===== src/rtl/pet_bus_pkg.sv =====
// Shared bus widths, owner encodings, default slot timing and window-phase decode.
package pet_bus_pkg;

    localparam int ADDR_W = 17;
    localparam int DATA_W = 8;

    localparam logic OWNER_CPU = 1'b0;
    localparam logic OWNER_PI  = 1'b1;

    localparam int DEF_CYCLE_LEN = 16;
    localparam int DEF_CPU_START = 0;
    localparam int DEF_PI_START  = 8;
    localparam int DEF_WIN_LEN   = 4;

    // Where a slot counter value falls inside a window
    typedef enum logic [1:0] {
        PH_IDLE,    // outside the window
        PH_SETUP,   // k = 0: address/data launch
        PH_STROBE,  // k = 1..len-2: we_n or oe_n active
        PH_LAST     // k = len-1: strobes off, completion
    } phase_e;

    // Latched Pi command
    typedef struct packed {
        logic [ADDR_W-1:0] addr;
        logic [DATA_W-1:0] data;
        logic              rw_b;
    } bus_req_t;

    function automatic phase_e win_phase(input int cnt, input int start, input int len);
        if (cnt < start || cnt >= start + len) return PH_IDLE;
        if (cnt == start)                      return PH_SETUP;
        if (cnt == start + len - 1)            return PH_LAST;
        return PH_STROBE;
    endfunction

endpackage


===== src/rtl/pi_bus_arbiter_sync_rise.sv =====
// Two-flop synchroniser followed by a one-clock rising-edge pulse.
module sync_rise (
    input  logic clk,
    input  logic reset,
    input  logic d,
    output logic rise
);

    // sh[0], sh[1] form the synchroniser; sh[2] is the edge-detect history
    logic [2:0] sh;

    // Shift the asynchronous level through the synchroniser chain
    always_ff @(posedge clk or posedge reset) begin
        if (reset) sh <= '0;
        else       sh <= {sh[1:0], d};
    end

    assign rise = sh[1] & ~sh[2];

endmodule


===== src/rtl/pi_bus_arbiter.sv =====
// Time-slot arbiter sharing the system RAM/IO bus between the CPU and the Pi command register.
module pi_bus_arbiter
    import pet_bus_pkg::*;
#(
    parameter int CYCLE_LEN = DEF_CYCLE_LEN,
    parameter int CPU_START = DEF_CPU_START,
    parameter int PI_START  = DEF_PI_START,
    parameter int WIN_LEN   = DEF_WIN_LEN
) (
    input  logic              clk,
    input  logic              reset,
    input  logic              pi_pending,
    input  logic [ADDR_W-1:0] pi_addr,
    input  logic [DATA_W-1:0] pi_data,
    input  logic              pi_rw_b,
    output logic [DATA_W-1:0] pi_rd_data,
    output logic              pi_done,
    output logic              pi_overrun,
    input  logic [ADDR_W-1:0] cpu_addr,
    input  logic [DATA_W-1:0] cpu_data,
    input  logic              cpu_rw_b,
    output logic              cpu_en,
    output logic [ADDR_W-1:0] bus_addr,
    output logic [DATA_W-1:0] bus_data_out,
    input  logic [DATA_W-1:0] bus_data_in,
    output logic              bus_we_n,
    output logic              bus_oe_n,
    output logic              bus_owner
);

    localparam int CNT_W = $clog2(CYCLE_LEN);

    logic [CNT_W-1:0]  cnt, cnt_nxt;
    logic              pend_rise;
    logic              req;
    bus_req_t          pi_q;
    logic              pi_act, pi_act_nxt;
    phase_e            cpu_ph, pi_ph;

    logic [ADDR_W-1:0] addr_nxt;
    logic [DATA_W-1:0] dout_nxt, rd_nxt;
    logic              we_n_nxt, oe_n_nxt, owner_nxt, cpu_en_nxt, done_nxt;

    sync_rise u_pend_sync (
        .clk   (clk),
        .reset (reset),
        .d     (pi_pending),
        .rise  (pend_rise)
    );

    // Slot counter lookahead; outputs are registered from the slot about to start
    always_comb begin
        cnt_nxt = (cnt == CNT_W'(CYCLE_LEN - 1)) ? '0 : cnt + 1'b1;
        cpu_ph  = win_phase(int'(cnt_nxt), CPU_START, WIN_LEN);
        pi_ph   = win_phase(int'(cnt_nxt), PI_START, WIN_LEN);
    end

    // Pi grant is decided entering the Pi window (req as seen at PI_START-1) and held through it
    always_comb begin
        pi_act_nxt = pi_act;
        if (pi_ph == PH_SETUP)     pi_act_nxt = req;
        else if (pi_ph == PH_IDLE) pi_act_nxt = 1'b0;
    end

    // Next-state bus outputs for the upcoming slot
    always_comb begin
        addr_nxt   = bus_addr;
        dout_nxt   = bus_data_out;
        rd_nxt     = pi_rd_data;
        we_n_nxt   = 1'b1;
        oe_n_nxt   = 1'b1;
        owner_nxt  = OWNER_CPU;
        cpu_en_nxt = 1'b0;
        done_nxt   = 1'b0;
        if (cpu_ph != PH_IDLE) begin
            owner_nxt = OWNER_CPU;
            case (cpu_ph)
                PH_SETUP: begin
                    addr_nxt = cpu_addr;
                    dout_nxt = cpu_data;
                end
                PH_STROBE: begin
                    if (cpu_rw_b) oe_n_nxt = 1'b0;
                    else          we_n_nxt = 1'b0;
                end
                PH_LAST:  cpu_en_nxt = 1'b1;
                default:  ;
            endcase
        end else if (pi_ph != PH_IDLE && pi_act_nxt) begin
            owner_nxt = OWNER_PI;
            case (pi_ph)
                PH_SETUP: begin
                    addr_nxt = pi_q.addr;
                    dout_nxt = pi_q.data;
                end
                PH_STROBE: begin
                    if (pi_q.rw_b) oe_n_nxt = 1'b0;
                    else           we_n_nxt = 1'b0;
                end
                PH_LAST: begin
                    done_nxt = 1'b1;
                    if (pi_q.rw_b) rd_nxt = bus_data_in;
                end
                default: ;
            endcase
        end
    end

    // Slot counter and grant flag
    always_ff @(posedge clk or posedge reset) begin
        if (reset) begin
            cnt    <= '0;
            pi_act <= 1'b0;
        end else begin
            cnt    <= cnt_nxt;
            pi_act <= pi_act_nxt;
        end
    end

    // Request latch: accept a new command only when idle, otherwise flag overrun
    always_ff @(posedge clk or posedge reset) begin
        if (reset) begin
            req        <= 1'b0;
            pi_q       <= '0;
            pi_overrun <= 1'b0;
        end else begin
            if (pend_rise && req) pi_overrun <= 1'b1;
            if (done_nxt) begin
                req <= 1'b0;
            end else if (pend_rise && !req) begin
                req       <= 1'b1;
                pi_q.addr <= pi_addr;
                pi_q.data <= pi_data;
                pi_q.rw_b <= pi_rw_b;
            end
        end
    end

    // Registered bus and handshake outputs
    always_ff @(posedge clk or posedge reset) begin
        if (reset) begin
            bus_addr     <= '0;
            bus_data_out <= '0;
            bus_we_n     <= 1'b1;
            bus_oe_n     <= 1'b1;
            bus_owner    <= OWNER_CPU;
            cpu_en       <= 1'b0;
            pi_done      <= 1'b0;
            pi_rd_data   <= '0;
        end else begin
            bus_addr     <= addr_nxt;
            bus_data_out <= dout_nxt;
            bus_we_n     <= we_n_nxt;
            bus_oe_n     <= oe_n_nxt;
            bus_owner    <= owner_nxt;
            cpu_en       <= cpu_en_nxt;
            pi_done      <= done_nxt;
            pi_rd_data   <= rd_nxt;
        end
    end

endmodule


===== config.mk =====
export PLATFORM = asap7
export DESIGN_NAME = pi_bus_arbiter
export DESIGN_NICKNAME = d
export VERILOG_FILES = /design/src/rtl/pet_bus_pkg.sv /design/src/rtl/pi_bus_arbiter_sync_rise.sv /design/src/rtl/pi_bus_arbiter.sv
export SDC_FILE = /design/constraint.sdc
export NUM_CORES = 1
export LEC_CHECK = 0
export BUFFER_PORTS_ARGS = -buffer_cell BUFx2_ASAP7_75t_R
export CAP_MARGIN = 20
export CORE_UTILIZATION = 25
export CORNER = BC
export DETAILED_ROUTE_END_ITERATION = 10
export PLACE_DENSITY = 0.47
export REMOVE_ABC_BUFFERS = 1
export SYNTH_ARGS = -nofsm -noshare
export SYNTH_HDL_FRONTEND = slang
export SYNTH_SLANG_ARGS = --single-unit

===== constraint.sdc =====
# times in ps, capacitances in fF
create_clock -name clk -period 190 [get_ports clk]
set_input_delay 19 -clock clk [delete_from_list [all_inputs] [get_ports clk]]
set_output_delay 19 -clock clk [all_outputs]
set_load 3 [all_outputs]

==> impl_metrics.py, run 1 <==
metrics = {
    "drt": {
        "wirelength_microns": 1260,
        "initialDrtViolationCount": 82,
        "wl_m2_microns": 507,
        "antenna_left": 0,
        "wl_m3_microns": 583,
        "vias": 4208,
        "drt-pass1-iter-count": 3,
        "vias_per_cell": 5.96,
        "wl_m4_microns": 111,
        "drcViolationCount": 0,
        "post_drt_wl_per_cell_microns": 1.78,
    },
    "timing": {
        "rsz0062_at_grt": "false",
        "clock.fmax_mhz": 5440,
        "fin_crit_sh_pct": 96.8,
        "setup_viol": 0,
        "hold_viol_final": 0,
        "finalCriticalPeriod_ps": 184,
        "worst_slew_pin_slew_ps": 81.8,
        "fin_worst_skew_ps": 2.65,
        "whs_ps": 4.41,
        "slew_violations": 0,
        "tns_ps": 0,
        "slew_headroom_pct": 74.4,
    },
    "final_layout": {
        "area_delta_synth_final_pct": 41.1,
        "drive_gt1_share_pct": 46.7,
        "post-route-util_pct": 36.1,
        "nets": 662,
        "layout.cells.non_filler": 706,
        "diodes": 0,
    },
    "power": {
        "peakVddDrop_mv": 4.87,
        "p_leak_uw": 0.0343,
        "total_power_uw": 1440,
        "p_per_area_nw_per_um2": 20100,
    },
    "placement": {
        "placed_cells": 616,
        "place.gp.congestion": 0.529,
        "port_buffers": 101,
        "dp_hpwl_microns": 902,
    },
    "floorplan": {
        "fp-row-count": 52,
        "die_h_microns": 16.3,
        "io_pins": 102,
        "die_area_sq_um": 265,
        "core_sq_um": 199,
        "die_w_microns": 16.3,
        "initial_core_util_pct": 25.5,
    },
    "run_status": {
        "status": "finished clean",
    },
    "cts": {
        "clock_sinks": 73,
        "numCtsBuffers": 9,
        "clock_latency_ps": 47,
        "h-tree-depth": 3,
        "cts_root_buffer": "BUFx4",
        "clockBufferDepth": 2,
        "postCtsSetupBuffers": 0,
        "cts_tree": "built",
        "clk_pin_slew_worst_paths_ps": 17,
    },
    "setup_path": {
        "path_class": "register to register",
        "crit_required_ps": 223,
        "cp-startpoint": "cnt[2]",
        "arrival_ps": 217,
        "crit_slowest_cell": "DFFASRHQNx1",
        "worstReg2RegEnd": "pi_q[20]",
        "critPathMaxFanout": 12,
        "startpoint_type": "register",
        "cp.buffers_inverters": 3,
        "r2r-start": "cnt[2]",
        "path_common_cell": "BUFx6f",
        "cp-endpoint": "pi_q[20]",
        "crit_path_cell_trace": "BUFx6f > INVx1 > OR4x1 > NAND2x2 > BUFx6f > OA21x2",
        "crit_path_end_kind": "register",
        "critical_path.max_stage_delay_ps": 47,
        "critical_path_depth": 6,
        "worstRegToRegCells": 6,
        "r2r_setup_slack_ps": 6,
        "path_delay_family": "simple AND/OR/NAND/NOR gates",
    },
    "grt": {
        "grt-ovfl-total": 0,
        "grt_max_degree": 37,
        "grt_pass1_wl_microns": 1970,
        "first_global_vias": 4041,
        "track_usage_pct": 5.91,
    },
    "run": {
        "maxCapViolCount": 0,
    },
    "logic_synthesis": {
        "yosysMostFrequentCell": "INVx1",
        "synth_top_area_share_pct": 54.3,
        "ys_seq_area_share_pct": 54.3,
        "synth_ff_type": "DFFASRHQNx1",
        "synth_top_cells_by_count": "74 x INVx1, 73 x DFFASRHQNx1, 51 x OR4x1, 34 x OA21x2, 26 x AO21x1",
        "yosys_warnings": 1,
        "ys_async_sr_fraction_pct": 100,
        "synth_area_sq_um": 50.9,
        "ys_ff_latch": 73,
        "yosysTopAreaCell": "DFFASRHQNx1",
        "synth_area_leaders": "DFFASRHQNx1 54%, OR4x1 10%, OA21x2 6.8%, INVx1 6.4%, OA211x2 5.7%",
        "synth_cells": 347,
        "syn_avg_cell_area_sq_um": 0.147,
        "synth.distinct_cells": 26,
    },
    "worst_hold_path": {
        "holdCritPathClass": "input port to async pin",
    },
}
-- state kept, by name, summed over array words and instances, names as in the netlist, 3 cells and up --
register / count
pi_q: 26
bus_addr: 17
bus_data_out: 8
pi_rd_data: 8
cnt: 4
u_pend_sync.sh: 3
-- logic make-up after synthesis --
kind of cell,count (synthesis),share of synthesized area (%)
other,1,0.0859
buffers and inverters,104,11.5
and+or+nand+nor,75,14.6
AOI/OAI and AO/OA,91,18.6
xor gates and xnor gates,3,0.944
DFF,73,54.3
-- where the power goes --
part / leakage [uW] / total, uW / switching [uW] / internal [uW]
logic: 0.0239 / 377 / 173 / 205
registers: 0.00875 / 620 / 33.4 / 587
clock network: 0.00157 / 445 / 200 / 245
-- what timing repair did --
action | in CTS | in global routing
endpoints found under the hold margin | 52 | 0
endpoints found under the setup margin | 0 | 17
hold buffers | 76 | 0
gates resized for setup | 0 | 4
-- tightest hold or removal path: stages --
cell,delay (ps)
BUFx2,10
BUFx2,12
BUFx2,13
INVx2,21
-- worst min-delay path by stage --
stage	cells past startpoint	endpoint	start
after floorplan	0	u_pend_sync.sh[0]	pi_pending
after global placement	1	u_pend_sync.sh[0]	pi_pending
after detailed placement	1	u_pend_sync.sh[0]	pi_pending
after CTS	4	u_pend_sync.sh[0]	pi_pending
after global routing	4	u_pend_sync.sh[0]	pi_pending
final	4	pi_rd_data[7]	reset
-- layout by cell type (no fill, tap or decap), types with 10 or more instances in the layout --
| master | instances |
|---|---|
| BUFx2 | 177 |
| OR4x1 | 51 |
| OA21x2 | 34 |
| DFFASRHQNx1 | 73 |
| BUFx3 | 10 |
| OA211x2 | 25 |
| TIEHIx1 | 73 |
| AO21x1 | 26 |
| INVx1 | 73 |
| NAND2x1 | 11 |
-- per-layer routing --
metal  up-vias  share of wire [%]  track usage, %
M3         216                 46            11.4
M7           -                  0               0
M6           0                  0               0
M4          57                8.8            2.05
M1        1602                  -               -
M5           2                4.2            2.41
M2        2331                 40            13.1
-- metrics by stage --
step                      cell area (sq um)  worst slack, ps
after CTS                              71.7             5.89
after global placement                 64.3             9.61
after detailed placement               64.3             9.56
after global routing                   71.9            0.101
final                                  71.9             6.13
after floorplan                        51.5             -111
-- final cells by class --
type	instances	area (sq um)
clock buffers	13	1.79
well taps	104	3.03
flip-flops and latches	73	27.7
clock inverters	1	0.0729
repair buffers	199	15.4
tie cells	73	3.19
multi-input cells	169	17.4
inverters	74	3.25
fillers	1031	128
Note: power is estimated with default switching activity, not from simulation.
==> inputs of run 2 (changes only) <==
- SYNTH_HIERARCHICAL: unset -> 1
- SYNTH_MINIMUM_KEEP_SIZE: unset -> 0
==> run 2 against run 1 <==
Combinational power fell by 4%. Design area rose by 1.4%. Utilization is 0.80 points higher. Sequential cell count unchanged. Largest cell class unchanged. Critical path type unchanged. Worst setup slack better by 5.5 ps. Count of clock-buffer cells in the layout is 3 higher. Via count decreased by 7.0%. Die area fell by 1.7%. Non-clock buffer count grew 24. Largest power group unchanged. First-iteration DRC count grew 45%. Sequential power is 4.5% higher.
==> impl_metrics.py, run 2 <==
metrics = {
    "final_layout": {
        "post-route-util_pct": 36.9,
        "nets": 663,
        "final_cell_mix": "205 x BUFx2, 73 x DFFASRHQNx1, 73 x TIEHIx1",
        "regMostFlops": "pi_q",
        "diodes": 0,
        "area_delta_synth_final_pct": 46.0,
        "final_common_cell": "BUFx2",
        "largest_reg_flops": 26,
        "drive_gt1_share_pct": 52.1,
        "n_fill_cell": 1076,
        "largestRegisters": "pi_q x26, bus_addr x17",
    },
    "run": {
        "maxCapViolCount": 0,
    },
    "grt": {
        "track_usage_pct": 5.70,
        "grt_max_degree": 33,
        "grt-ovfl-total": 0,
        "first_global_vias": 3905,
        "grt_pass1_wl_microns": 1880,
    },
    "placement": {
        "place.gp.congestion": 0.516,
        "dp_hpwl_microns": 847,
        "post-place-ws_ps": 18.1,
        "port_buffers": 101,
    },
    "drt": {
        "vias_per_cell": 5.52,
        "wirelength_microns": 1170,
        "vias": 3913,
        "initialDrtViolationCount": 119,
        "post_drt_wl_per_cell_microns": 1.65,
        "drcViolationCount": 0,
        "antenna_left": 0,
        "drt-pass1-iter-count": 4,
    },
    "cts": {
        "clock_latency_ps": 47,
        "h-tree-depth": 3,
        "clk_pin_slew_worst_paths_ps": 17,
        "postCtsSetupBuffers": 0,
        "numCtsBuffers": 9,
        "clockBufferDepth": 2,
        "clock_sinks": 73,
        "cts_tree": "built",
        "cts_root_buffer": "BUFx4",
    },
    "timing": {
        "finalCriticalPeriod_ps": 178,
        "rsz0062_at_grt": "false",
        "fin_worst_skew_ps": 2.58,
        "clock.fmax_mhz": 5610,
        "setup_viol": 0,
        "finalWorstSetupSlack_ps": 11.6,
        "hold_viol_final": 0,
        "slew_violations": 0,
        "worst_slew_pin_slew_ps": 75.3,
        "slew_headroom_pct": 76.5,
        "fin_crit_sh_pct": 93.9,
        "tns_ps": 0,
    },
    "floorplan": {
        "die_area_sq_um": 260,
        "initial_core_util_pct": 25.2,
        "io_pins": 102,
        "die_w_microns": 16.1,
        "fp-row-count": 52,
        "die_h_microns": 16.1,
        "core_sq_um": 198,
    },
    "logic_synthesis": {
        "yosysMostFrequentCell": "DFFASRHQNx1",
        "ys_ff_latch": 73,
        "synth_ff_type": "DFFASRHQNx1",
        "ys_async_sr_fraction_pct": 100,
        "synth_area_leaders": "DFFASRHQNx1 55%, OA21x2 12%, NAND2x1 11%, AO221x1 5.8%, INVx1 4.3%",
        "syn_avg_cell_area_sq_um": 0.158,
        "synth_top_cells_by_count": "73 x DFFASRHQNx1, 62 x NAND2x1, 59 x OA21x2, 49 x INVx1, 20 x AO221x1",
        "ys_seq_area_share_pct": 55.4,
        "yosysTopAreaCell": "DFFASRHQNx1",
        "synth_area_sq_um": 50.0,
        "synth.distinct_cells": 27,
        "yosys_warnings": 33,
        "synth_top_area_share_pct": 55.4,
        "synth_cells": 317,
    },
    "power": {
        "peakVddDrop_mv": 5.12,
        "p_per_area_nw_per_um2": 20400,
        "p_leak_uw": 0.0360,
        "total_power_uw": 1490,
    },
    "setup_path": {
        "arrival_ps": 212,
        "r2r-start": "cnt[3]",
        "startpoint_type": "register",
        "path_class": "register to register",
        "cp-startpoint": "cnt[3]",
        "crit_path_end_kind": "register",
        "worstReg2RegEnd": "pi_q[18]",
        "r2r_setup_slack_ps": 12,
        "cp-endpoint": "pi_q[18]",
        "crit_required_ps": 223,
        "critPathMaxFanout": 23,
        "worstRegToRegCells": 5,
    },
    "run_status": {
        "status": "finished clean",
    },
    "worst_hold_path": {
        "holdCritPathClass": "input port to register",
    },
}
run 2: cell types whose count changed after synthesis, moves of 3 or more:
cell / before / now
OA211x2: 25 / 0
INVx1: 74 / 49
AO221x1: 0 / 20
OR3x1: 3 / 0
BUFx4f: 0 / 3
BUFx2: 21 / 12
AO21x1: 26 / 2
NAND2x1: 11 / 62
OA21x2: 34 / 59
AO221x2: 0 / 5
OR4x1: 51 / 0
run 2: cell families (layout without fill, tap and decap cells):
family	count (synthesis)	in the layout	share of synthesized area, %
AO/OA/AOI/OAI	92	92	21.5
AND/OR/NAND/NOR	74	74	13.2
flip-flops	73	73	55.4
buffers and inverters	73	290	8.70
XOR/XNOR	3	3	0.963
other	2	73	0.175
run 2: stage by stage:
| step | instances | hold slack [ps] | instance area (sq um) |
|---|---|---|---|
| 2_1_floorplan | 366 | 9.03 | 51.0 |
| 5_1_grt | 709 | 0.701 | 72.9 |
| 4_1_cts | 709 | 1.95 | 72.9 |
| 3_5_place_dp | 591 | 20.2 | 63.4 |
| 6_report | 709 | 4.87 | 72.9 |
| 3_3_place_gp | 591 | 20.2 | 63.4 |
run 2: worst min path at each step:
stage	from	to	slack, ps	cells past startpoint
floorplan	pi_pending	u_pend_sync/sh[0]	9	0
global placement	pi_pending	u_pend_sync/sh[0]	20	1
detailed placement	pi_pending	u_pend_sync/sh[0]	20	1
CTS	pi_pending	u_pend_sync/sh[0]	2	4
global route	pi_pending	u_pend_sync/sh[0]	0.7	4
finish	pi_pending	u_pend_sync/sh[0]	5	4
run 2: area by class of cell:
| type | instances | area [sq um] | share of cell area (%) |
|---|---|---|---|
| clock buffers | 16 | 2.11 | 2.90 |
| inverters | 51 | 2.29 | 3.14 |
| multi-input cells | 169 | 17.8 | 24.5 |
| flip-flops and latches | 73 | 27.7 | 37.9 |
| well taps | 104 | 3.03 | 4.16 |
| tie cells | 73 | 3.19 | 4.38 |
| repair buffers | 223 | 16.8 | 23.0 |
run 2: what timing repair did:
action,CTS,global route
hold buffers,102,0
endpoints found under the hold margin,84,0
gates resized for setup,0,0
run 2: power breakdown:
part           leakage [uW]  switching [uW]  internal [uW]  total, uW
Clock               0.00176             201            279        480
Sequential          0.00875            61.3            587        648
Combinational        0.0254             157            205        361
Total                0.0360             419           1070       1490
run 2: worst max-delay path: stages (launching register included):
cell	delay, ps
DFFASRHQNx1	63
NOR2x1	24
AO31x2	21
BUFx6f	19
NAND2x1	13
OA21x2	16
run 2: layer usage:
metal	wire length (microns)	vias to the layer above	global-route usage (%)
M2	482	2142	12.3
M6	0	0	0
M1	-	1528	-
M7	0	-	0
M4	76	63	1.73
M3	557	180	11.3
M5	57	0	2.63
==> inputs of run 3 (changes only) <==
- HOLD_SLACK_MARGIN: unset -> 8.0
==> run 3 against run 2 <==
Total power grew 4.7%. Maximum frequency is 4.0% lower. Clock power about the same. Clock skew hardly changed. Combinational power up 19%.
==> impl_metrics.py, run 3 (synthesis gave the netlist of run 2 again) <==
metrics = {
    "run_status": {
        "status": "finished clean",
    },
    "final_layout": {
        "diodes": 0,
        "final_common_cell": "BUFx2",
        "largest_reg_flops": 26,
        "n_fill_cell": 1087,
        "regArea_sq_um": 27.7,
        "nets": 709,
        "regMostFlops": "pi_q",
        "final_cell_mix": "247 x BUFx2, 73 x DFFASRHQNx1, 73 x TIEHIx1",
        "multi_input_area_sq_um": 17.8,
        "area_delta_synth_final_pct": 52.8,
        "largestRegisters": "pi_q x26, bus_addr x17",
        "post-route-util_pct": 38.6,
        "drive_gt1_share_pct": 55.5,
    },
    "floorplan": {
        "core_sq_um": 198,
        "io_pins": 102,
        "die_area_sq_um": 260,
        "die_w_microns": 16.1,
        "initial_core_util_pct": 25.2,
        "fp-row-count": 52,
        "die_h_microns": 16.1,
    },
    "drt": {
        "drcViolationCount": 0,
        "wl_m3_microns": 578,
        "wl_m2_microns": 478,
        "wl_m4_microns": 85,
        "vias_per_cell": 5.43,
        "post_drt_wl_per_cell_microns": 1.59,
        "initialDrtViolationCount": 95,
        "antenna_left": 0,
        "vias": 4101,
        "drt-pass1-iter-count": 3,
        "wirelength_microns": 1200,
    },
    "setup_path": {
        "worstRegToRegCells": 7,
        "path_class": "register to register",
        "critical_path.max_stage_delay_ps": 45,
        "crit_required_ps": 224,
        "crit_slowest_cell": "DFFASRHQNx1",
        "arrival_ps": 220,
        "crit_path_cell_trace": "BUFx3 > AND2x2 > AO31x2 > BUFx6f > NAND2x1 > OA21x2 > BUFx2",
        "startpoint_type": "register",
        "critPathMaxFanout": 23,
        "crit_path_end_kind": "register",
    },
    "cts": {
        "cts_resized": 0,
        "cts_tree": "built",
        "clk_pin_slew_worst_paths_ps": 17,
        "clock_latency_ps": 47,
        "h-tree-depth": 3,
        "clockBufferDepth": 2,
        "clock_sinks": 73,
        "numCtsBuffers": 9,
        "cts_root_buffer": "BUFx4",
    },
    "grt": {
        "first_global_vias": 3947,
        "grt_pass1_wl_microns": 1890,
        "track_usage_pct": 5.72,
        "grt-ovfl-total": 0,
        "grt_max_degree": 33,
    },
    "worst_hold_path": {
        "holdCritPathClass": "input port to register",
        "hold_depth": 4,
    },
    "power": {
        "p_seq_share_pct": 41.6,
        "p_comb_share_pct": 27.6,
        "peakVddDrop_mv": 5.14,
        "intPower_uw": 1120,
        "power.share.clock_pct": 30.8,
        "p_sw_share_pct": 28.0,
        "p_switching_uw": 436,
        "p_leak_uw": 0.0386,
        "p_per_area_nw_per_um2": 20400,
    },
    "timing": {
        "fin_worst_skew_ps": 2.55,
        "setup_viol": 0,
        "hold_viol_final": 0,
        "fin_crit_sh_pct": 97.8,
        "tns_ps": 0,
        "worst_slew_pin_slew_ps": 75.7,
        "whs_ps": 10.4,
        "slew_violations": 0,
        "rsz0062_at_grt": "false",
        "finalCriticalPeriod_ps": 186,
        "slew_headroom_pct": 76.3,
        "clock.fmax_mhz": 5380,
    },
    "placement": {
        "port_buffers": 101,
        "dp_hpwl_microns": 847,
        "place.gp.congestion": 0.516,
    },
    "run": {
        "maxCapViolCount": 0,
    },
}
## run 3: what timing repair did
item                                    in CTS  in global routing
setup buffers                                0                  4
endpoints found under the setup margin       0                 17
hold buffers                               122                 22
endpoints found under the hold margin       84                 21
## run 3: through the flow
step                      setup WS, ps  power (uW)  cell area [sq um]  std cells
final                             4.17        1560               76.3        755
after global routing            0.0745        1620               76.3        755
after CTS                         3.17        1560               74.4        729
after detailed placement          18.1         979               63.4        591
after global placement            19.9         977               63.4        591
after floorplan                  -63.3         890               51.0        366
## run 3: per-layer routing
| metal | global-route usage (%) | vias up | share of wire, % |
|---|---|---|---|
| M6 | 0 | 0 | 0 |
| M7 | 0 | - | 0 |
| M2 | 12.5 | 2215 | 40 |
| M5 | 2.70 | 0 | 5.1 |
| M1 | - | 1620 | - |
| M3 | 11.3 | 203 | 48 |
| M4 | 1.62 | 63 | 7.1 |
## run 3: power by group through the flow
stage	clock network [uW]	logic [uW]	registers (uW)
2_1_floorplan	0	232	657
3_3_place_gp	0	316	661
3_5_place_dp	0	318	661
4_1_cts	492	421	649
5_1_grt	511	452	652
6_report	481	430	648
## run 3: worst paths after layout
kind	startpoint	to	slack, ps
hold / removal	cpu_data[6]	bus_data_out[6]	10
min in group asynchronous	reset	u_pend_sync/sh[0]	18
max in group asynchronous	reset	pi_q[14]	105
hold reg to reg	u_pend_sync/sh[0]	u_pend_sync/sh[1]	31
setup reg to reg	cnt[2]	pi_q[18]	4
setup / recovery	cnt[2]	pi_q[18]	4
## run 3: critical path: cells and delay by family (launching register included)
kind	cells	cell delay, ps
AOI/OAI and AO/OA	2	36
and+or+nand+nor	2	31
DFF	1	45
buffers and inverters	3	51
## run 3: cell type report
class / instances / area share, %
Clock buffer: 16 / 2.77
Tap cell: 104 / 3.97
Timing Repair Buffer: 269 / 26.5
Tie cell: 73 / 4.18
Multi-Input combinational cell: 169 / 23.4
Inverter: 51 / 3.00
Sequential cell: 73 / 36.2
